$ cat config.mk
export PLATFORM = ihp-sg13g2
export DESIGN_NAME = multicycle_control
export DESIGN_NICKNAME = d
export VERILOG_FILES = /design/src/rtl/multicycle_control.sv
export SDC_FILE = /design/constraint.sdc
export NUM_CORES = 1
export LEC_CHECK = 0
export ABC_AREA = 1
export BUFFER_PORTS_ARGS = -buffer_cell sg13g2_buf_4
export CAP_MARGIN = 20
export CORE_ASPECT_RATIO = 0.9
export CORE_MARGIN = 22
export CORE_UTILIZATION = 56
export CTS_BUF_LIST = sg13g2_buf_4 sg13g2_buf_8 sg13g2_buf_16
export CTS_CLUSTER_SIZE = 4
export DETAILED_ROUTE_END_ITERATION = 12
export MAX_ROUTING_LAYER = Metal4
export PLACE_DENSITY = 0.87
export SETUP_SLACK_MARGIN = 0.15
export SYNTH_ARGS = -nofsm -noshare
export SYNTH_HDL_FRONTEND = slang
export SYNTH_SLANG_ARGS = --single-unit
$ cat constraint.sdc
create_clock -name clk -period 3.9 [get_ports clk]
set_input_delay 0 -clock clk [delete_from_list [all_inputs] [get_ports clk]]
set_output_delay 0 -clock clk [all_outputs]
set_load 0.005 [all_outputs]
$ cat src/rtl/multicycle_control.sv
// Main control FSM for the multi-cycle RISC-V datapath.
// Sequences loads, stores and OP-IMM; any other opcode halts the core.
module multicycle_control #(
  parameter int CNT_W = 32
) (
  input  logic             clk,
  input  logic             rst,
  input  logic [6:0]       opcode,
  input  logic             mem_ready,
  output logic             pc_write,
  output logic             ir_write,
  output logic             adr_src,
  output logic             mem_read,
  output logic             mem_write,
  output logic             reg_write,
  output logic [1:0]       alu_src_a,
  output logic [1:0]       alu_src_b,
  output logic [1:0]       alu_op,
  output logic [1:0]       result_src,
  output logic             halted,
  output logic             retired,
  output logic [CNT_W-1:0] retire_cnt
);

  typedef enum logic [3:0] {
    S_FETCH  = 4'd0,
    S_DECODE = 4'd1,
    S_MEMADR = 4'd2,
    S_MEMRD  = 4'd3,
    S_MEMWB  = 4'd4,
    S_MEMWR  = 4'd5,
    S_EXECI  = 4'd6,
    S_ALUWB  = 4'd7,
    S_HALT   = 4'd8
  } state_t;

  localparam logic [6:0] OP_LOAD  = 7'b0000011;
  localparam logic [6:0] OP_STORE = 7'b0100011;
  localparam logic [6:0] OP_IMM   = 7'b0010011;

  state_t           r_state;
  state_t           w_next;
  logic [CNT_W-1:0] r_cnt;

  always_ff @(posedge clk or posedge rst) begin
    if (rst) r_state <= S_FETCH;
    else     r_state <= w_next;
  end

  always_comb begin
    w_next     = r_state;
    pc_write   = 1'b0;
    ir_write   = 1'b0;
    adr_src    = 1'b0;
    mem_read   = 1'b0;
    mem_write  = 1'b0;
    reg_write  = 1'b0;
    alu_src_a  = 2'b00;
    alu_src_b  = 2'b00;
    alu_op     = 2'b00;
    result_src = 2'b00;
    halted     = 1'b0;
    retired    = 1'b0;
    case (r_state)
      S_FETCH: begin
        mem_read   = 1'b1;
        alu_src_b  = 2'b10;
        result_src = 2'b10;
        ir_write   = mem_ready;
        pc_write   = mem_ready;
        if (mem_ready) w_next = S_DECODE;
      end
      S_DECODE: begin
        alu_src_a = 2'b01;
        alu_src_b = 2'b01;
        if (opcode == OP_LOAD || opcode == OP_STORE)
          w_next = S_MEMADR;
        else if (opcode == OP_IMM)
          w_next = S_EXECI;
        else
          w_next = S_HALT;
      end
      S_MEMADR: begin
        alu_src_a = 2'b10;
        alu_src_b = 2'b01;
        w_next    = (opcode == OP_LOAD) ? S_MEMRD : S_MEMWR;
      end
      S_MEMRD: begin
        adr_src  = 1'b1;
        mem_read = 1'b1;
        if (mem_ready) w_next = S_MEMWB;
      end
      S_MEMWB: begin
        result_src = 2'b01;
        reg_write  = 1'b1;
        retired    = 1'b1;
        w_next     = S_FETCH;
      end
      S_MEMWR: begin
        adr_src   = 1'b1;
        mem_write = 1'b1;
        if (mem_ready) begin
          retired = 1'b1;
          w_next  = S_FETCH;
        end
      end
      S_EXECI: begin
        alu_src_a = 2'b10;
        alu_src_b = 2'b01;
        alu_op    = 2'b10;
        w_next    = S_ALUWB;
      end
      S_ALUWB: begin
        reg_write = 1'b1;
        retired   = 1'b1;
        w_next    = S_FETCH;
      end
      S_HALT: begin
        halted = 1'b1;
      end
      default: w_next = S_FETCH;
    endcase
    // state is already FETCH under reset; only the Mealy strobes need masking
    if (rst) begin
      pc_write  = 1'b0;
      ir_write  = 1'b0;
      mem_read  = 1'b0;
      mem_write = 1'b0;
      reg_write = 1'b0;
      retired   = 1'b0;
    end
  end

  always_ff @(posedge clk or posedge rst) begin
    if (rst)          r_cnt <= '0;
    else if (retired) r_cnt <= r_cnt + {{(CNT_W-1){1'b0}}, 1'b1};
  end

  assign retire_cnt = r_cnt;

endmodule

==> run metrics, run 1 <==
endpoints failing setup 0; area share of the largest cell type after synthesis 0.531; Rows 19; worst-margin pin slew 317 ps; DR DRC count 0; post-synthesis simple-gate area fraction 0.263; initial core utilization 0.574; XOR/XNOR Fraction of Synth Area 0.100; largest family of logic cells by synthesized area simple AND/OR/NAND/NOR gates; CTS tree done; die span in y 117 um; post-synthesis mux area share 0; GPL Wtd Cong 0.683; estimated wirelength of the detail-placed design 5160 um; # fillers 250; Seq pwr share 0.647; Die Area 0.0147 mm^2; Metal2 WL approximately 3500 um; ys flop type dfrbpq_1; CTS resizes 0; VDD IR max 1.31 mV; global-route wire length before repair 9840 um; DR WL Metal4 28 um; Hold Path Stages 4; Post-Syn Area 0.00332 mm^2; Setup WS pre-CTS 2380 ps; power share of the combinational group 0.143; GRT overflow 0; Pleak 127 nW; DR iter-0 viols between 50 and 60; die width 125 um; outcome finished, final reports clean; Clock Skews approximately 3.5 ps; crit end category register; Critical Path AT between 1500 and 2000 ps; top sig layer Metal4; fmax 642 MHz; PwrDens 189 mW/mm^2; Final Hold Viols 0; Gate Count Post-Synth 205; worst endpoint required time roughly 4000 ps; H-tree depth 3; # Post-CTS Setup Buffers 0; Metal3 wire length 2760 um; max-fanout violation count 0; CTS Sinks 36; TAP cells 0; vias in the first global route 1503; port bufs 56; max_cap viols 0; Root Buffer buf_4; Synth area leaders dfrbpq_1 (53%), nand2_1 (6.1%), xnor2_1 (5.2%), xor2_1 (4.8%), inv_1 (4.4%); Synthesized Nets approximately 220; setup total negative slack 0 ps; Switch Pwr 0.000149 W; register area 0.00176 mm^2; clk slew on worst S/H paths 40 ps; fin nets about 280; CP Max Fanout 8; commonest cells in the netlist dfrbpq_1 (36), nand2_1 (28), inv_1 (27), nor2_1 (18), nand3_1 (15); TritonRoute pass-1 iters 4; gr usage total 0.0855; CTS max path bufs 2; Setup WS post-layout 2340 ps; Post-CTS Hold Buffers 0; share of layout cells above drive strength 1 0.293; Vias/cell 5.29; antenna violations before repair 0; Final Cycle Share 0.400; min Tclk post-route 1560 ps; Reg2Reg Depth 10; clock share of power 0.210; Skew-Pair Late Insertion Delay ~220 ps; Min-Delay Path Class input port to register; nature of the critical path startpoint register; sw frac 0.184; Inserted Clock Buffers 9; register bit total from synthesis 36; yosys synthesis warning count 1; RSZ-0062 raised after global routing no; Avg Synthesized Cell Area 16.2 um^2; crit path kind register to register; fin. max-slew vios 0; largest net degree at the start of global routing 9; area fraction in compound gates after synthesis 0.0371; Ant. Diodes 0; Seq/Total Area, Yosys 0.531; Core ar. 0.00579 mm^2; Worst Hold Slack 84.8 ps; Int Power around 0.00066 W; number of routed nets with antenna violations 0; Slew HR 0.874; vias after detailed routing 1460; Synth area leader dfrbpq_1; Synth cell types 28; routed len/inst 22.7 um; multi-input logic area 0.00133 mm^2; most frequent cell after synthesis dfrbpq_1; Area Growth Syn to Fin 28.8%; DRT Wirelength 6280 um; I/O Pins 58
## registers in the layout, summed over array words and instances, names as in the netlist
register / cells
r_state: 4
retire_cnt: 32
## cell families (layout without fill, tap and decap cells)
| group | Yosys count | after routing |
|---|---|---|
| AOI/OAI and AO/OA | 13 | 13 |
| xor gates and xnor gates | 23 | 23 |
| buffers and inverters | 34 | 105 |
| DFF | 36 | 36 |
| other | 1 | 1 |
| and+or+nand+nor | 98 | 98 |
## power by group through the flow
stage / Clock, W / Sequential (W) / Combinational [W]
after CTS: 0.000175 / 0.000522 / 0.000117
after global routing: 0.000191 / 0.000523 / 0.000127
after global placement: 0 / 0.000528 / 0.000113
after detailed placement: 0 / 0.000528 / 0.000116
final: 0.000170 / 0.000522 / 0.000115
after floorplan: 0 / 0.000527 / 0.0000570
## cells in the final DEF (no fill, tap or decap)
cell type	count
nor3_2	3
nor2b_1	8
a21oi_1	7
a21o_1	1
buf_4	65
nand2_2	6
o21ai_1	4
xor2_1	11
inv_2	2
nand2b_1	2
dfrbpq_1	36
nand2_1	28
nor4_1	1
nor2b_2	1
buf_1	7
or2_1	1
inv_1	31
xnor2_1	12
and3_1	3
nor3_1	4
nand3_1	15
a22oi_1	1
nand4_1	2
nor2_1	18
tielo	1
nand3b_1	2
nor2_2	4
## final timing paths
path,startpoint,to,slack [ps]
worst max-delay path,r_state[0]$_DFFE_PP0P_,retire_cnt[17]$_DFFE_PP0P_,2340
worst min-delay path,opcode[6],r_state[3]$_DFFE_PP0P_,80
worst max register to register,r_state[0]$_DFFE_PP0P_,retire_cnt[17]$_DFFE_PP0P_,2340
worst min register to register,retire_cnt[21]$_DFFE_PP0P_,retire_cnt[21]$_DFFE_PP0P_,300
max in group asynchronous,rst,retire_cnt[4]$_DFFE_PP0P_,3000
min in group asynchronous,rst,r_state[0]$_DFFE_PP0P_,220
## critical path, cell delays in order, from the launching register on
cell and delay (ps):
dfrbpq_1 240, nand2_1 100, nor2_2 90, nand3_1 140, nand2_2 90, buf_1 200, nand3_1 240, nor3_2 170
nand2_1 80, nand2_1 40, nand2_1 50
## through the flow
stage	power (W)	instances	instance area, um^2	util
global route	0.000840	276	4280	0.739
global placement	0.000641	263	4130	0.712
CTS	0.000814	276	4280	0.739
finish	0.000807	276	4280	0.739
floorplan	0.000584	205	3320	-
detailed placement	0.000645	263	4130	0.712
## final cells by class
class                           count  area share
Clock buffer                        9      0.0305
Tie cell                            1     0.00170
Inverter                           29      0.0377
Timing Repair Buffer               63       0.202
Clock inverter                      4     0.00509
Multi-Input combinational cell    134       0.311
Sequential cell                    36       0.412
## layer usage
layer | track usage | vias to the layer above
Metal4 | 0 | 0
Metal3 | 0.0950 | 11
Metal2 | 0.159 | 642
Metal1 | - | 807
Metal5 | - | -
(Power assumes the default switching activity.)
==> inputs of run 2 (changes only) <==
--- a/config.mk
+++ b/config.mk
@@ -10,12 +10,12 @@
 export CAP_MARGIN = 20
 export CORE_ASPECT_RATIO = 0.9
 export CORE_MARGIN = 22
-export CORE_UTILIZATION = 56
+export CORE_UTILIZATION = 52
 export CTS_BUF_LIST = sg13g2_buf_4 sg13g2_buf_8 sg13g2_buf_16
 export CTS_CLUSTER_SIZE = 4
 export DETAILED_ROUTE_END_ITERATION = 12
 export MAX_ROUTING_LAYER = Metal4
-export PLACE_DENSITY = 0.87
+export PLACE_DENSITY = 0.82
 export SETUP_SLACK_MARGIN = 0.15
 export SYNTH_ARGS = -nofsm -noshare
 export SYNTH_HDL_FRONTEND = slang
==> constraint.sdc (replaced) <==
create_clock -name clk -period 1.55 [get_ports clk]
set_input_delay 0 -clock clk [delete_from_list [all_inputs] [get_ports clk]]
set_output_delay 0 -clock clk [all_outputs]
set_load 0.005 [all_outputs]
==> run metrics, run 2 (synthesis gave the netlist of run 1 again) <==
outcome finished, final reports clean; sw frac 0.180 (-0.00355); TAP cells 0 (unchanged); Slew HR 0.915 (+0.0412); CP peak stage delay 220 ps (-20 ps); CP Max Fanout 7 (-1); Int Power 0.00166 W (+150%); initial core utilization 0.551 (-0.0229); Worst Hold Slack 101 ps (+16.6 ps); Area Growth Syn to Fin 30.4%; most frequent cells in the layout buf_4 (66), dfrbpq_1 (35), inv_1 (30); largest net degree at the start of global routing 9 (unchanged); crit path kind register to register; Post-Layout Inst Area 0.00433 mm^2 (+1.2%); Final Cycle Share 0.811 (+0.411); setup total negative slack 0 ps (unchanged); I/O Pins 58 (unchanged); H-tree depth 3 (unchanged); max_cap viols 0 (unchanged); worst min-delay path startpoint opcode[6]; DR iter-0 viols 51 (-3.8%); Clock Skews 5.33 ps (+1.83 ps); TritonRoute pass-1 iters 4 (unchanged); worst-margin pin slew 214 ps (-103 ps); CTS Sinks 36 (unchanged); DR DRC count 0 (unchanged); Ant. Diodes 0 (unchanged); Largest register FFs 32 (unchanged); Cells after DPL 266 (+1.1%); estimated wirelength of the detail-placed design 4840 um (-6.4%); worst endpoint required time 1650 ps (-2350 ps); PwrDens 468 mW/mm^2 (+150%); Post-CTS Hold Buffers 0 (unchanged); crit path launch retire_cnt[1]$_DFFE_PP0P_; clock share of power 0.208 (-0.002); Critical Path AT 1360 ps (-300 ps); final std cells w/o fill 281 (+1.8%); RSZ-0062 raised after global routing no; power share of the combinational group 0.142 (about the same); Vias/cell 5.10 (-3.6%); Final Hold Viols 0 (unchanged); Cell Chain, Critical Path nand2_2 -> nor2_2 -> nand3_1 -> nor2_2 -> nand3_1 -> buf_2 -> nor3_2 -> nand2_1 -> nand2_1 -> nand2_1; fmax 796 MHz (+24%); CTS tree done; gr usage total 0.0752 (-0.0104); die span in y 120 um (+2.4%); GRT overflow 0 (unchanged); Die Area 0.0154 mm^2 (+4.9%); number of cells on the critical path 10 (unchanged); vias in the first global route 1492 (-0.73%); GPL Wtd Cong 0.691 (+1.1%); Switch Pwr 0.000366 W (+150%); Reg2Reg Depth 10 (unchanged); Root Buffer buf_4; Inserted Clock Buffers 9 (unchanged); share of layout cells above drive strength 1 0.306 (+0.0126); Pleak 138 nW (+8.6%); Core ar. 0.00603 mm^2 (+4.2%); Tot Pwr 0.00203 W (+150%); global-route wire length before repair 9090 um (-7.7%); clk slew on worst S/H paths 40 ps (about the same); Skew-Pair Late Insertion Delay 220 ps (about the same); Seq pwr share 0.651 (+0.004); min Tclk post-route 1260 ps (-301 ps); endpoints failing setup 0 (unchanged); highest-delay cell along the critical path dfrbpq_1; Critical Path Sink retire_cnt[31]$_DFFE_PP0P_; fin. max-slew vios 0 (unchanged); Most Frequent Cell on Critical Path nand2_1; Min-Delay Path Class input port to register; die width 128 um (+2.4%); CTS max path bufs 2 (unchanged); fin nets 289 (+1.8%); routed len/inst 20.5 um (-9.8%); nature of the critical path startpoint register; reg-to-reg endpoint retire_cnt[31]$_DFFE_PP0P_; placed inst area 0.00415 mm^2 (+0.57%); VDD IR max 6.57 mV (+400%); max-fanout violation count 0 (unchanged); number of routed nets with antenna violations 0 (unchanged); CP Buf/Inv Count 1 (unchanged); r2r setup slk 290 ps (-2050 ps); crit end category register; DRT Wirelength 5760 um (-8.2%); Crit path max-delay family simple AND/OR/NAND/NOR gates; antenna violations before repair 0 (unchanged); Rows 19 (unchanged); r2r startpoint retire_cnt[1]$_DFFE_PP0P_; commonest non-fill, non-tap cell in the layout buf_4; port bufs 56 (unchanged); vias after detailed routing 1433 (-1.8%)
run 2: cell count changes in the layout (fill, tap and decap cells not counted), sizes merged:
cell	previous run	this run
buf	72	77
run 2: worst min-delay path, delay by kind of cell:
family                 cells  cell delay (ps)
AOI/OAI and AO/OA          1               60
buffers and inverters      1               60
and+or+nand+nor            2              170
run 2: how the worst min path moves through the flow:
stage / endpoint / cells after the start / slack (ps)
after CTS: r_state[3]$_DFFE_PP0P_ / 4 / 100
after detailed placement: mem_write / 3 / 180
after global routing: r_state[0]$_DFFE_PP0P_ / 6 / 140
after global placement: mem_write / 3 / 180
final: r_state[3]$_DFFE_PP0P_ / 4 / 100
after floorplan: mem_write / 1 / 30
run 2: power by group through the flow:
stage,clock (W),combinational (W),sequential [W]
3_3_place_gp,0,0.000286,0.00133
2_1_floorplan,0,0.000144,0.00132
3_5_place_dp,0,0.000287,0.00133
4_1_cts,0.000434,0.000289,0.00131
6_report,0.000421,0.000287,0.00132
5_1_grt,0.000470,0.000317,0.00132
run 2: final cells by class:
type,instances,area (um^2)
fill,286,1700
multi-input combinational,134,1330
clock inverter,4,21.8
clock buffer,9,131
timing repair buffer,68,909
sequential,36,1770
inverter,29,163
tie,1,7.26
run 2: per-stage QoR:
step                 util  setup slack (ps)
finish              0.718               293
global route        0.718               155
CTS                 0.713               262
detailed placement  0.688               269
global placement    0.688               275
floorplan               -               422
run 2: metal layers:
metal	GRT usage	wire length (um)	part of all wire
Metal5	-	0	0
Metal4	0	24	0.0042
Metal3	0.0920	2790	0.48
Metal2	0.128	2950	0.51
run 2: repair_timing:
item | in CTS | in global routing
setup endpoints to repair | 0 | 6
setup buffers | 0 | 2
resized for setup | 0 | 3
==> inputs of run 3 (changes only) <==
--- a/config.mk
+++ b/config.mk
@@ -5,12 +5,12 @@
 export SDC_FILE = /design/constraint.sdc
 export NUM_CORES = 1
 export LEC_CHECK = 0
-export ABC_AREA = 1
+export ABC_AREA = 0
 export BUFFER_PORTS_ARGS = -buffer_cell sg13g2_buf_4
 export CAP_MARGIN = 20
 export CORE_ASPECT_RATIO = 0.9
 export CORE_MARGIN = 22
-export CORE_UTILIZATION = 52
+export CORE_UTILIZATION = 53
 export CTS_BUF_LIST = sg13g2_buf_4 sg13g2_buf_8 sg13g2_buf_16
 export CTS_CLUSTER_SIZE = 4
 export DETAILED_ROUTE_END_ITERATION = 12
==> constraint.sdc (replaced) <==
create_clock -name clk -period 1.2 [get_ports clk]
set_input_delay 0 -clock clk [delete_from_list [all_inputs] [get_ports clk]]
set_output_delay 0 -clock clk [all_outputs]
set_load 0.005 [all_outputs]
==> run metrics, run 3 <==
Synth area leader dfrbpq_1; DR DRC count 0 (unchanged); Synth area leaders dfrbpq_1 (50%), xnor2_1 (7.9%), xor2_1 (5.8%), nand2_1 (3.1%), nand3_1 (3.1%); Critical Path AT 1280 ps (-80 ps); Rows 20 (+1); crit path kind register to register; TAP cells 0 (unchanged); port bufs 56 (unchanged); area share of the largest cell type after synthesis 0.503 (-0.0283); CTS Sinks 36 (unchanged); clk slew on worst S/H paths 40 ps (about the same); Min-Delay Path Class input port to register; register bit total from synthesis 36 (unchanged); Synth cell types 29 (+3.6%); commonest non-fill, non-tap cell in the layout buf_4; Ant. Diodes 0 (unchanged); Inserted Clock Buffers 9 (unchanged); max-fanout violation count 0 (unchanged); DR iter-0 viols 70 (+37%); Largest register FFs 32 (unchanged); GPL Wtd Cong 0.669 (-3.1%); CP Max Fanout 5 (-2); r2r setup slk 8 ps (-290 ps); share of layout cells above drive strength 1 0.375 (+0.0690); CP Buf/Inv Count 2 (+1); H-tree depth 3 (unchanged); yosys synthesis warning count 1 (unchanged); GRT overflow 0 (unchanged); number of routed nets with antenna violations 0 (unchanged); Gate Count Post-Synth 202 (-1.5%); Core ar. 0.00646 mm^2 (+7.1%); Vias/cell 5.70 (+12%); setup total negative slack 0 ps (unchanged); Pleak 124 nW (-9.9%); Final Cycle Share 0.994 (+0.183); RSZ-0062 raised after global routing yes; antenna violations before repair 0 (unchanged); Final Hold Viols 0 (unchanged); Metal3 wire length 3270 um (+17%); Die Area 0.0157 mm^2 (+2.3%); PwrDens 532 mW/mm^2 (+14%); DRT Wirelength 8170 um (+42%); Metal2 WL 4640 um (+57%); Root Buffer buf_4; estimated wirelength of the detail-placed design 5600 um (+16%); Seq/Total Area, Yosys 0.503 (-0.0283); Post-CTS Hold Buffers 0 (unchanged); most frequent cell after synthesis dfrbpq_1; Synthesized Nets 212 (-1.4%); vias after detailed routing 1869 (+30%); global-route wire length before repair 11800 um (+30%); fin. max-slew vios 0 (unchanged); vias in the first global route 1846 (+24%); Slew HR 0.903 (-0.0116); CP peak stage delay 190 ps (-30 ps); fin nets 333 (+15%); die span in y 121 um (+1.1%); worst endpoint required time 1290 ps (-360 ps); initial core utilization 0.543 (-0.00742); routed len/inst 24.9 um (+21%); Avg Synthesized Cell Area 17.4 um^2 (+7.2%); CTS tree done; min Tclk post-route 1190 ps (-64.5 ps); ys flop type dfrbpq_1; Clock Skews 5.58 ps (+0.246 ps); die width 130 um (+1.2%); Worst Hold Slack 54.4 ps (-47.0 ps); largest net degree at the start of global routing 9 (unchanged); Core Util, Final 0.808 (+0.0903); TritonRoute pass-1 iters 4 (unchanged); highest-delay cell along the critical path dfrbpq_2; outcome finished, final reports clean; most frequent cells in the layout buf_4 (70), buf_1 (46), dfrbpq_1 (27); endpoints failing setup 0 (unchanged); Area Growth Syn to Fin 48.8%; commonest cells in the netlist dfrbpq_1 (36), xnor2_1 (19), nand2_1 (15), xor2_1 (14); DR WL Metal4 265 um (+1000%); Skew-Pair Late Insertion Delay 220 ps (about the same); fmax 839 MHz (+5.4%); Crit path max-delay family simple AND/OR/NAND/NOR gates; # fillers 238 (-17%); Most Frequent Cell on Critical Path buf_4; VDD IR max 5.88 mV (-11%); nature of the critical path startpoint register; Cell Chain, Critical Path and4_1 -> and3_1 -> nand4_1 -> buf_4 -> buf_4 -> nor4_2 -> xnor2_1; worst-margin pin slew 243 ps (+29.1 ps); Post-Syn Area 0.00351 mm^2 (+5.6%); CTS max path bufs 2 (unchanged); gr usage total 0.0955 (+0.0203); I/O Pins 58 (unchanged); crit end category register; max_cap viols 0 (unchanged)
## run 3: changes by cell type in the layout (fill, tap and decap cells not counted), sizes merged, moves of 7 or more
| cell | change |
|---|---|
| nor4 | +9 |
| buf | +52 |
| xnor2 | +7 |
| nand4 | +7 |
| nand2 | -19 |
| nor2 | -10 |
| inv | -15 |
## run 3: worst paths after layout
check / start / end / cells after the start
max in group asynchronous: rst / retire_cnt[19]$_DFFE_PP0P_ / 4
worst min-delay path: mem_ready / r_state[0]$_DFFE_PP0P_ / 3
worst max-delay path: retire_cnt[1]$_DFFE_PP0P_ / retire_cnt[28]$_DFFE_PP0P_ / 7
min in group asynchronous: rst / retire_cnt[7]$_DFFE_PP0P_ / 2
worst min register to register: retire_cnt[21]$_DFFE_PP0P_ / retire_cnt[21]$_DFFE_PP0P_ / 1
worst max register to register: retire_cnt[1]$_DFFE_PP0P_ / retire_cnt[28]$_DFFE_PP0P_ / 7
## run 3: cell type report
cell class / count / area, um^2 / area share
Sequential cell: 36 / 1780 / 0.341
Multi-Input combinational cell: 144 / 1740 / 0.334
Tie cell: 1 / 7.26 / 0.00139
Clock inverter: 7 / 38.1 / 0.00730
Inverter: 11 / 61.7 / 0.0118
Clock buffer: 9 / 131 / 0.0250
Timing Repair Buffer: 120 / 1460 / 0.280
## run 3: logic make-up (layout without fill, tap and decap cells)
family,count (synthesis),in the layout,share of synthesized area
compound gates,16,16,0.0434
xor+xnor,33,33,0.137
buf+inv,21,147,0.0403
flops,36,36,0.503
mux,1,1,0.00517
other cells,1,1,0.00207
simple gates,94,94,0.270
## run 3: where the power goes
group	internal, W	switching, W
clock	0.000292	0.000288
combinational	0.000276	0.000245
sequential	0.00166	0.0000175
total	0.00223	0.000550
## run 3: stage by stage
| step | std cells | cell area (um^2) | power (W) | setup WS (ps) |
|---|---|---|---|---|
| after floorplan | 202 | 3520 | 0.00188 | 43.3 |
| after global placement | 289 | 4590 | 0.00209 | 62.9 |
| after detailed placement | 289 | 4590 | 0.00209 | 19.4 |
| after CTS | 316 | 4970 | 0.00269 | 40.5 |
| after global routing | 328 | 5220 | 0.00288 | -45.5 |
| final | 328 | 5220 | 0.00278 | 7.50 |
## run 3: what timing repair did
| action | CTS | global route |
|---|---|---|
| setup endpoints to repair | 30 | 45 |
| setup buffers | 11 | 12 |
| gates resized for setup | 21 | 35 |
| pin swaps | 20 | 26 |
## run 3: metal layers
| metal | share of wire | up-vias | track usage |
|---|---|---|---|
| Metal5 | 0 | - | - |
| Metal4 | 0.032 | 0 | 0.00155 |
| Metal3 | 0.40 | 40 | 0.0918 |
| Metal2 | 0.57 | 856 | 0.195 |
| Metal1 | - | 973 | - |
## run 3: worst min-delay path: cells and delay by family
kind	cells	cell delay, ps
compound gates	1	70
buf+inv	1	80
simple gates	1	90
